`src/rtl/xadc_avg_core.sv`:
```
// rtl/xadc_avg_core.sv - XADC DRP reader with per-channel boxcar averaging
module xadc_avg_core #(
    parameter int                  NUM_CH   = 4,
    parameter logic [NUM_CH*5-1:0] CH_ADDR  = {5'h1B, 5'h12, 5'h1A, 5'h13},
    parameter int                  AVG_LOG2 = 2,
    parameter int                  TIMEOUT  = 64
) (
    input  logic                 clk,
    input  logic                 reset,
    input  logic                 eoc,
    input  logic [4:0]           channel,
    input  logic                 drdy,
    input  logic [15:0]          do_in,
    input  logic                 clr_err,
    output logic                 den,
    output logic [6:0]           daddr,
    output logic                 dwe,
    output logic [NUM_CH*12-1:0] ch_data,
    output logic [NUM_CH-1:0]    ch_valid,
    output logic [NUM_CH-1:0]    ch_update,
    output logic [7:0]           overrun_cnt,
    output logic                 timeout_err
);

    localparam int IDX_W = (NUM_CH > 1) ? $clog2(NUM_CH) : 1;
    localparam int CNT_W = (AVG_LOG2 > 0) ? AVG_LOG2 : 1;
    localparam int ACC_W = 12 + AVG_LOG2;
    localparam int TMR_W = $clog2(TIMEOUT + 1);
    localparam logic [CNT_W-1:0] CNT_LAST = CNT_W'((1 << AVG_LOG2) - 1);

    typedef enum logic [1:0] {IDLE, READ, WAIT_RDY} state_t;

    state_t            state;
    state_t            next_state;
    logic              hit;
    logic [IDX_W-1:0]  hit_idx;
    logic [IDX_W-1:0]  cur_idx;
    logic [TMR_W-1:0]  timer;
    logic              timer_done;
    logic [ACC_W-1:0]  acc [NUM_CH];
    logic [CNT_W-1:0]  cnt [NUM_CH];
    logic [ACC_W-1:0]  sum;
    logic [11:0]       avg;
    logic              sample_en;
    logic              unused_bits;

    assign dwe         = 1'b0;
    assign unused_bits = ^do_in[3:0];
    assign timer_done  = (timer == TMR_W'(TIMEOUT - 1));
    assign sample_en   = (state == WAIT_RDY) && drdy;
    assign sum         = acc[cur_idx] + ACC_W'(do_in[15:4]);
    assign avg         = 12'(sum >> AVG_LOG2);

    // Scan high to low so the lowest matching index is the one left standing.
    always_comb begin
        hit     = 1'b0;
        hit_idx = '0;
        for (int i = NUM_CH - 1; i >= 0; i--) begin
            if (channel == CH_ADDR[5*i +: 5]) begin
                hit     = 1'b1;
                hit_idx = IDX_W'(i);
            end
        end
    end

    always_ff @(posedge clk or negedge reset) begin
        if (!reset) state <= IDLE;
        else        state <= next_state;
    end

    always_comb begin
        next_state = state;
        den        = 1'b0;
        case (state)
            IDLE:     if (eoc && hit) next_state = READ;
            READ: begin
                den        = 1'b1;
                next_state = WAIT_RDY;
            end
            WAIT_RDY: if (drdy || timer_done) next_state = IDLE;
            default:  next_state = IDLE;
        endcase
    end

    always_ff @(posedge clk or negedge reset) begin
        if (!reset) begin
            daddr       <= '0;
            cur_idx     <= '0;
            timer       <= '0;
            ch_data     <= '0;
            ch_valid    <= '0;
            ch_update   <= '0;
            overrun_cnt <= '0;
            timeout_err <= 1'b0;
            for (int i = 0; i < NUM_CH; i++) begin
                acc[i] <= '0;
                cnt[i] <= '0;
            end
        end else begin
            ch_update <= '0;

            // A match means channel equals the table entry, so it is the address.
            if (state == IDLE && eoc && hit) begin
                cur_idx <= hit_idx;
                daddr   <= {2'b00, channel};
            end

            if (state == WAIT_RDY) timer <= timer + 1'b1;
            else                   timer <= '0;

            if (sample_en) begin
                if (cnt[cur_idx] == CNT_LAST) begin
                    ch_data[12*cur_idx +: 12] <= avg;
                    ch_update[cur_idx]        <= 1'b1;
                    ch_valid[cur_idx]         <= 1'b1;
                    acc[cur_idx]              <= '0;
                    cnt[cur_idx]              <= '0;
                end else begin
                    acc[cur_idx] <= sum;
                    cnt[cur_idx] <= cnt[cur_idx] + 1'b1;
                end
            end

            if (clr_err)
                overrun_cnt <= '0;
            else if (eoc && hit && state != IDLE && overrun_cnt != 8'hFF)
                overrun_cnt <= overrun_cnt + 8'd1;

            if (clr_err)
                timeout_err <= 1'b0;
            else if (state == WAIT_RDY && !drdy && timer_done)
                timeout_err <= 1'b1;
        end
    end

endmodule

```
`config.mk`:
```
export PLATFORM = asap7
export DESIGN_NAME = xadc_avg_core
export DESIGN_NICKNAME = d
export VERILOG_FILES = /design/src/rtl/xadc_avg_core.sv
export SDC_FILE = /design/constraint.sdc
export NUM_CORES = 1
export LEC_CHECK = 0
export ABC_CLOCK_PERIOD_IN_PS = 370
export BUFFER_PORTS_ARGS = -buffer_cell BUFx3_ASAP7_75t_R
export CORE_MARGIN = 1.2
export CORE_UTILIZATION = 45
export CORNER = BC
export DETAILED_ROUTE_END_ITERATION = 8
export PLACE_DENSITY = 0.68
export SLEW_MARGIN = 20
export SYNTH_ARGS = -nofsm -noshare
export SYNTH_HDL_FRONTEND = slang
export SYNTH_SLANG_ARGS = --single-unit
```
`constraint.sdc`:
```
# times in ps, capacitances in fF
create_clock -name clk -period 370 [get_ports clk]
set_input_delay 111 -clock clk [delete_from_list [all_inputs] [get_ports clk]]
set_output_delay 111 -clock clk [all_outputs]
set_load 1 [all_outputs]
```
==> results_dict.tcl, run 1 <==
set metrics [dict create \
    ys_seq_area_share_pct 49.1 \
    clockBufferDepth 2 \
    syn_area_per_cell_um2 0.149 \
    firstDrtPassIters 3 \
    grt_usage_pct 8.42 \
    setup-violations-final 0 \
    status "completed" \
    place.port_buffers 92 \
    n_fill_cell 1288 \
    maxSlewHeadroom_pct 70.4 \
    pin_count 100 \
    htree_levels 4 \
    final_cells 1119 \
    syn2layout_area_growth_pct 20.4 \
    ys_ff_latch 145 \
    dr.first_iter.drc_count 148 \
    hold_viol 0 \
    syn_inst 749 \
    ctsRootBufferMaster "BUFx4" \
    final-max-slew-violation-count 0 \
    clkLatencyLatePin_ps 63 \
    grt_max_degree 47 \
    fin_area_um2 135 \
    design.core.area_um2 242 \
    worst_ir_drop_vdd_mv 7.39 \
    syn-cell-area_um2 112 \
    fin_worst_skew_ps 4.41 \
    via_per_inst 6.74 \
    dpl.hpwl_mm 1.59 \
    wl_mm 2.24 \
    crit_path_start_kind "flip-flop" \
    clock-sinks 145 \
    fmax_mhz 2800 \
    path_clk_slew_ps 13 \
    ctsHoldBuffers 0 \
    cts_resized 0 \
    cts_setup_buffers 0 \
    grt_setup_unrepaired "false" \
    end_kind "flip-flop" \
    power-per-cell-area_nw_per_um2 18900 \
    antenna_cells 0 \
    fin_crit_ps 358 \
    period_share_pct 96.7 \
    crit_type "flip-flop to flip-flop" \
    die_y_um 18.2 \
    grt_pass1_vias 6767 \
    cts_buffers 17 \
    drive_above_1_share_pct 36.2 \
    final_cell_mix "DFFASRHQNx1 (145), TIEHIx1 (145), BUFx3 (110)" \
    die_area_um2 330 \
    cts_tree "done" \
    path_max_fanout 14 \
    num-nets-final 1019 \
    synthArstFlopShare_pct 100 \
    die_w_um 18.2 \
    grt_pass1_wl_mm 3.53 \
    detail-route-antenna-nets 0 \
    start_util_pct 46.3 \
    synth_flop_cell "DFFASRHQNx1" \
    dr_total_vias 7542 \
    wl_per_cell_um 2.00 \
    ys_types 40 \
    gp_congestion 0.554 \
    hold_path_class "flip-flop to flip-flop" \
    rows 57 \
    power_leakage_nw 72.9 \
    placed_area_um2 129 \
    worst_pin_slew_ps 94.6 \
    cp.required_ps 418 \
    yosysWarnings 1 \
    grt_remaining_overflow 0 \
    place_inst 1087 \
    maxCapViolations 0 \
    worst_ep_arrival_time_ps 406 \
    drcViolationCount 0 \
]
==> through the flow <==
stage / setup TNS [ps] / worst slack, ps / hold slack, ps / total power [W] / util (%)
6_report: 0 / 12.3 / 38.7 / 0.00255 / 55.7
5_1_grt: 0 / 1.46 / 40.0 / 0.00264 / 55.7
4_1_cts: 0 / 12.4 / 38.8 / 0.00256 / 55.7
3_5_place_dp: -85.5 / -7.87 / 38.7 / 0.00198 / 53.2
3_3_place_gp: -97.5 / -8.43 / 38.5 / 0.00198 / 53.2
2_1_floorplan: 0 / 6.59 / 37.0 / 0.00176 / -
==> metal layers <==
layer | GRT usage [%] | wire (um) | up-vias
M7 | 0 | 0 | -
M6 | 0 | 0 | 0
M5 | 2.15 | 60 | 0
M4 | 2.38 | 223 | 76
M3 | 16.0 | 1060 | 439
M2 | 20.9 | 903 | 4248
M1 | - | - | 2779
==> registers in the layout (all words and copies together) (netlist names) <==
register / cells
acc: 56
ch_data: 48
cnt: 8
overrun_cnt: 8
timer: 7
daddr: 5
ch_update: 4
ch_valid: 4
cur_idx: 2
state: 2
timeout_err: 1
==> cell families after synthesis <==
group / share of synthesized area, %
other: 0.0781
buffers and inverters: 7.34
adder cells (fa/ha/maj): 1.12
XOR/XNOR: 4.87
flip-flops: 49.1
AO/OA/AOI/OAI: 20.8
AND/OR/NAND/NOR: 16.7
==> Yosys cell counts (6+ instances only) <==
cell           n  area [um2]
XNOR2x2       15        2.41
BUFx2         23        1.68
BUFx3          7       0.612
AO21x1        63        5.51
MAJx2          8        1.05
AO22x1         7       0.919
XOR2x2        19        3.05
DFFASRHQNx1  145        55.0
NOR2x1        45        3.94
AND3x1        17        1.49
OR3x1         15        1.31
AO31x2        12        2.80
AND4x1         6       0.612
OAI21x1       14        1.63
OA211x2       25        2.92
OAI22x1       16        2.33
AND2x2        29        2.54
OR2x2         42        3.67
INVx1        109        4.77
OA21x2        47        4.80
NAND2x1       47        4.11
==> layout make-up <==
type	count	area (um2)	area share (%)
Sequential cell	145	55.0	40.8
Clock inverter	13	2.48	1.84
Timing Repair Buffer	114	10.2	7.57
Inverter	114	5.06	3.75
Clock buffer	19	3.62	2.68
Multi-Input combinational cell	452	48.7	36.1
Tap cell	114	3.32	2.47
Tie cell	148	6.47	4.80
==> path summary, 6_finish.rpt <==
check	depth (start not counted)	to	startpoint	slack, ps
max	13	ch_data[32]	cur_idx[0]	12
min	1	acc[35]	acc[35]	39
max reg2reg	13	ch_data[32]	cur_idx[0]	12
min reg2reg	1	acc[35]	acc[35]	39
max in group asynchronous	2	cnt[0]	reset	226
min in group asynchronous	1	ch_data[12]	reset	56
==> critical path, cell delays in order (launching register included) <==
cell and delay (ps):
DFFASRHQNx1 48, BUFx6f 20, NAND2x1 7, OA211x2 25
AO21x1 28, FAx1 25, INVx1 13, OA31x2 19
OR4x1 24, AO32x1 28, AO21x2 23, AO21x1 17
XOR2x2 35, AO21x2 21
==> power breakdown <==
part           switching [W]  leakage, nW  internal [W]
logic               0.000627         52.1      0.000602
clock network       0.000277         4.56      0.000300
registers          0.0000873         16.3      0.000658
Power figures use the tool's default switching activity.
==> run 2: changes to the inputs <==
--- a/config.mk
+++ b/config.mk
@@ -11,7 +11,7 @@
 export CORE_UTILIZATION = 45
 export CORNER = BC
 export DETAILED_ROUTE_END_ITERATION = 8
-export PLACE_DENSITY = 0.68
+export PLACE_DENSITY_LB_ADDON = 0.25
 export SLEW_MARGIN = 20
 export SYNTH_ARGS = -nofsm -noshare
 export SYNTH_HDL_FRONTEND = slang
==> run 2 against run 1 <==
Effect of this change:
- flip-flop and latch count did not move
- core utilization up 0.24 points
- global-route usage grew 0.17 points
==> results_dict.tcl, run 2 (synthesis gave the netlist of run 1 again) <==
set metrics [dict create \
    placed_area_um2 129 \
    end_kind "flip-flop" \
    design.core.area_um2 242 \
    p_seq_share_pct 28.9 \
    grt_usage_pct 8.59 \
    start_util_pct 46.3 \
    min_delay_worst_endpoint "acc[37]" \
    hold_viol 0 \
    drt-m2-wl_um 902 \
    drive_above_1_share_pct 36.3 \
    rows 57 \
    path_max_fanout 15 \
    clockBufferDepth 2 \
    largest_reg_flops 56 \
    pin_count 100 \
    final-max-slew-violation-count 0 \
    crit_type "flip-flop to flip-flop" \
    syn2layout_area_growth_pct 20.9 \
    ctsRootBufferMaster "BUFx4" \
    fin_area_um2 135 \
    grt_pass1_vias 6862 \
    cts_buffers 17 \
    clock-sinks 145 \
    crit_start "cur_idx[0]" \
    die_area_um2 330 \
    reg2regPathDepth 13 \
    clkLatencyLatePin_ps 64 \
    cp.required_ps 418 \
    worst_pin_slew_ps 119 \
    maxSlewHeadroom_pct 62.9 \
    status "completed" \
    dr_wl_m3_mm 1.04 \
    rrSetupSlack_ps 15 \
    die_y_um 18.2 \
    fin_crit_ps 355 \
    dr_total_vias 7456 \
    place.port_buffers 92 \
    die_w_um 18.2 \
    via_per_inst 6.65 \
    antenna_cells 0 \
    cts_resized 0 \
    register_area_um2 55.0 \
    grt_max_degree 45 \
    crit_path_start_kind "flip-flop" \
    period_share_pct 95.9 \
    cts_tree "done" \
    ctsHoldBuffers 0 \
    fin_worst_skew_ps 4.65 \
    highest_layer "M5" \
    grt_pass1_wl_mm 3.59 \
    path_clk_slew_ps 14 \
    power.internal_w 0.00158 \
    regMostFlops "acc" \
    final_cell_mix "DFFASRHQNx1 (145), TIEHIx1 (145), BUFx3 (112)" \
    worst_ir_drop_vdd_mv 6.78 \
    power-per-cell-area_nw_per_um2 19000 \
    cts_setup_buffers 0 \
    detail-route-antenna-nets 0 \
    num-nets-final 1021 \
    p_sw_share_pct 38.6 \
    firstDrtPassIters 4 \
    grt_remaining_overflow 0 \
    wl_per_cell_um 2.00 \
    largestRegisters "acc (56), ch_data (48)" \
    setup-violations-final 0 \
    maxCapViolations 0 \
    p_switching_w 0.000992 \
    power_leakage_nw 73.3 \
    grt_setup_unrepaired "false" \
    pwr-share-comb_pct 47.7 \
    rr_startpoint "cur_idx[0]" \
    hold_path_class "flip-flop to flip-flop" \
    htree_levels 4 \
    multiInputGateArea_um2 48.7 \
    wl_mm 2.24 \
    dpl.hpwl_mm 1.61 \
    worst_ep_arrival_time_ps 403 \
    drcViolationCount 0 \
    wl_m4_um 230 \
    dr.first_iter.drc_count 184 \
    n_fill_cell 1251 \
    clock_power_share_pct 23.3 \
    fmax_mhz 2820 \
    power_w 0.00257 \
    min_from "acc[37]" \
    min_path_cells 1 \
    reg2reg_to "ch_data[34]" \
    gp_congestion 0.538 \
]
## run 2: how the worst max path moves through the flow
stage	endpoint	slack, ps	depth (start not counted)
after detailed placement	ch_data[8]	-14	12
after global placement	ch_data[32]	-12	12
after floorplan	ch_data[10]	7	12
after global routing	ch_data[46]	4	13
final	ch_data[34]	15	13
after CTS	ch_data[46]	18	13
## run 2: metrics by stage
| step | worst slack [ps] | cells | hold slack [ps] | util, % | setup TNS, ps |
|---|---|---|---|---|---|
| after floorplan | 6.59 | 895 | 37.0 | - | 0 |
| after global placement | -11.8 | 1089 | 38.1 | 53.3 | -157 |
| final | 15.2 | 1121 | 38.9 | 56.0 | 0 |
| after CTS | 17.8 | 1121 | 38.9 | 56.0 | 0 |
| after global routing | 3.58 | 1121 | 39.9 | 56.0 | 0 |
| after detailed placement | -14.4 | 1089 | 38.7 | 53.3 | -227 |
## run 2: critical path, stage by stage (launching register included)
cell	delay (ps)
DFFASRHQNx1	46
BUFx6f	19
NAND2x1	7
OA211x2	25
AO21x1	23
FAx1	26
INVx1	14
OA31x2	19
OR4x1	24
AO32x1	29
AO21x2	24
AO21x1	18
XOR2x2	35
OA21x2	21
## run 2: power groups by stage
stage | logic, W | registers (W) | clock network, W
2_1_floorplan | 0.00101 | 0.000748 | 0
3_3_place_gp | 0.00123 | 0.000755 | 0
3_5_place_dp | 0.00123 | 0.000756 | 0
4_1_cts | 0.00124 | 0.000745 | 0.000605
5_1_grt | 0.00129 | 0.000752 | 0.000626
6_report | 0.00123 | 0.000745 | 0.000600
## run 2: routing by layer
layer / up-vias / GRT usage (%)
M5: 0 / 2.00
M2: 4179 / 21.2
M6: 0 / 0
M7: - / 0
M1: 2783 / -
M4: 78 / 2.62
M3: 416 / 16.4
## run 2: final cells by class
class,instances,area share [%]
flip-flops and latches,145,40.6
multi-input cells,452,36.0
repair buffers,116,7.67
tie cells,148,4.78
inverters,114,3.74
clock buffers,20,2.89
well taps,114,2.46
clock inverters,12,1.92
==> run 3: changes to the inputs <==
--- a/config.mk
+++ b/config.mk
@@ -5,13 +5,13 @@
 export SDC_FILE = /design/constraint.sdc
 export NUM_CORES = 1
 export LEC_CHECK = 0
-export ABC_CLOCK_PERIOD_IN_PS = 370
+export ABC_CLOCK_PERIOD_IN_PS = 450
 export BUFFER_PORTS_ARGS = -buffer_cell BUFx3_ASAP7_75t_R
 export CORE_MARGIN = 1.2
 export CORE_UTILIZATION = 45
 export CORNER = BC
 export DETAILED_ROUTE_END_ITERATION = 8
-export PLACE_DENSITY_LB_ADDON = 0.25
+export PLACE_DENSITY = 0.66
 export SLEW_MARGIN = 20
 export SYNTH_ARGS = -nofsm -noshare
 export SYNTH_HDL_FRONTEND = slang
==> constraint.sdc (replaced) <==
# times in ps, capacitances in fF
create_clock -name clk -period 450 [get_ports clk]
set_input_delay 135 -clock clk [delete_from_list [all_inputs] [get_ports clk]]
set_output_delay 135 -clock clk [all_outputs]
set_load 1 [all_outputs]
==> run 3 against run 2 <==
Effect of this change:
- core utilization is 0.42 points lower
- maximum frequency is 4.7% lower
- critical endpoint is now ch_data[20]
- largest power group unchanged
- non-clock buffer count is 8 lower
- cell area is 0.75% lower
==> results_dict.tcl, run 3 (synthesis gave the netlist of run 1 again) <==
set metrics [dict create \
    ctsRootBufferMaster "BUFx4" \
    worst_pin_slew_ps 143 \
    firstDrtPassIters 4 \
    fin_tns_setup_ps 0 \
    crit_family "compound AO/OA/AOI/OAI gates" \
    cp.buffers_inverters 1 \
    status "completed" \
    slowest_delay_ps 70 \
    ctsHoldBuffers 0 \
    dr_wl_m3_mm 1.04 \
    die_w_um 18.2 \
    grt_pass1_wl_mm 3.48 \
    worst_ep_arrival_time_ps 421 \
    die_area_um2 330 \
    wl_mm 2.23 \
    syn2layout_area_growth_pct 20.0 \
    reg2reg_to "ch_data[20]" \
    setup-violations-final 0 \
    grt_remaining_overflow 0 \
    power-per-cell-area_nw_per_um2 15500 \
    fin_worst_skew_ps 5.86 \
    htree_levels 4 \
    drive_above_1_share_pct 35.8 \
    min_delay_worst_endpoint "daddr[3]" \
    die_y_um 18.2 \
    hold_viol 0 \
    grt_max_degree 64 \
    design.core.area_um2 242 \
    hold_path_class "flip-flop to flip-flop" \
    rrSetupSlack_ps 78 \
    final_cell_mix "DFFASRHQNx1 (145), TIEHIx1 (145), INVx1 (109)" \
    pin_count 100 \
    clock-sinks 145 \
    whs_ps 38.8 \
    maxSlewHeadroom_pct 55.3 \
    min_from "daddr[3]" \
    drcViolationCount 0 \
    via_per_inst 6.73 \
    end_kind "flip-flop" \
    cp_cell_sequence "NAND2x1 -> OA211x2 -> AO21x1 -> FAx1 -> INVx1 -> OA31x2 -> OR4x1 -> AO32x1 -> AO21x2 -> AO21x1 -> XOR2x2 -> AO21x2" \
    period_share_pct 82.8 \
    dr_total_vias 7485 \
    grt_usage_pct 8.30 \
    clkLatencyLatePin_ps 64 \
    grt_pass1_vias 6752 \
    fin_crit_ps 372 \
    dpl.hpwl_mm 1.58 \
    regMostFlops "acc" \
    gp_congestion 0.547 \
    fmax_mhz 2690 \
    detail-route-antenna-nets 0 \
    min_path_cells 1 \
    place.port_buffers 92 \
    path_clk_slew_ps 14 \
    wl_per_cell_um 2.01 \
    reg2regPathDepth 12 \
    place_inst 1081 \
    largest_reg_flops 56 \
    final-max-slew-violation-count 0 \
    crit_path_start_kind "flip-flop" \
    wl_m4_um 206 \
    dr.first_iter.drc_count 169 \
    cp.required_ps 499 \
    cts_setup_buffers 0 \
    power_leakage_nw 72.3 \
    n_fill_cell 1296 \
    crit_type "flip-flop to flip-flop" \
    antenna_cells 0 \
    drt-m2-wl_um 924 \
    grt_setup_unrepaired "false" \
    cts_tree "done" \
    start_util_pct 46.3 \
    cts_buffers 17 \
    path_max_fanout 10 \
    final_cells 1113 \
    rr_startpoint "cur_idx[0]" \
    worst_ir_drop_vdd_mv 5.97 \
    cts_resized 0 \
    maxCapViolations 0 \
    rows 57 \
    clockBufferDepth 2 \
    num-nets-final 1013 \
    cp_slowest_cell "DFFASRHQNx1" \
    largestRegisters "acc (56), ch_data (48)" \
]
[run 3: layer usage]
metal / GRT usage, % / vias to the layer above / part of all wire [%]
M1: - / 2767 / -
M2: 20.9 / 4230 / 41
M3: 15.6 / 410 / 47
M4: 2.35 / 78 / 9.2
M5: 2.06 / 0 / 2.7
M6: 0 / 0 / 0
M7: 0 / - / 0
[run 3: final cells by class]
class / instances / area, um2 / share of cell area [%]
Multi-Input combinational cell: 452 / 48.7 / 36.2
Inverter: 114 / 5.06 / 3.77
Tie cell: 148 / 6.47 / 4.82
Sequential cell: 145 / 55.0 / 40.9
Clock inverter: 13 / 2.68 / 2.00
Tap cell: 114 / 3.32 / 2.47
Clock buffer: 19 / 3.67 / 2.73
Timing Repair Buffer: 108 / 9.51 / 7.07
[run 3: worst max path at each step]
| stage | from | slack, ps | cells past startpoint | endpoint |
|---|---|---|---|---|
| after floorplan | do_in[4] | 63 | 12 | ch_data[10] |
| after global placement | do_in[4] | 40 | 12 | ch_data[32] |
| after detailed placement | do_in[4] | 39 | 12 | ch_data[32] |
| after CTS | cur_idx[1] | 79 | 12 | ch_data[44] |
| after global routing | cur_idx[1] | 68 | 12 | ch_data[20] |
| final | cur_idx[0] | 78 | 12 | ch_data[20] |
[run 3: power by group]
group | leakage, nW | switching [W] | internal, W
sequential | 16.3 | 0.0000736 | 0.000541
clock | 4.62 | 0.000228 | 0.000252
combinational | 51.4 | 0.000507 | 0.000481
total | 72.3 | 0.000809 | 0.00127
[run 3: worst reg2reg max path: stages (launching register included)]
cell	delay (ps)
DFFASRHQNx1	70
NAND2x1	12
OA211x2	27
AO21x1	28
FAx1	31
INVx1	15
OA31x2	19
OR4x1	24
AO32x1	30
AO21x2	26
AO21x1	18
XOR2x2	35
AO21x2	24
[run 3: through the flow]
| stage | area (um2) | power, W | setup slack [ps] | util (%) |
|---|---|---|---|---|
| after floorplan | 118 | 0.00145 | 62.6 | - |
| after global placement | 128 | 0.00161 | 40.2 | 52.9 |
| after detailed placement | 128 | 0.00161 | 39.3 | 52.9 |
| after CTS | 134 | 0.00209 | 79.4 | 55.6 |
| after global routing | 134 | 0.00215 | 67.8 | 55.6 |
| final | 134 | 0.00208 | 77.6 | 55.6 |
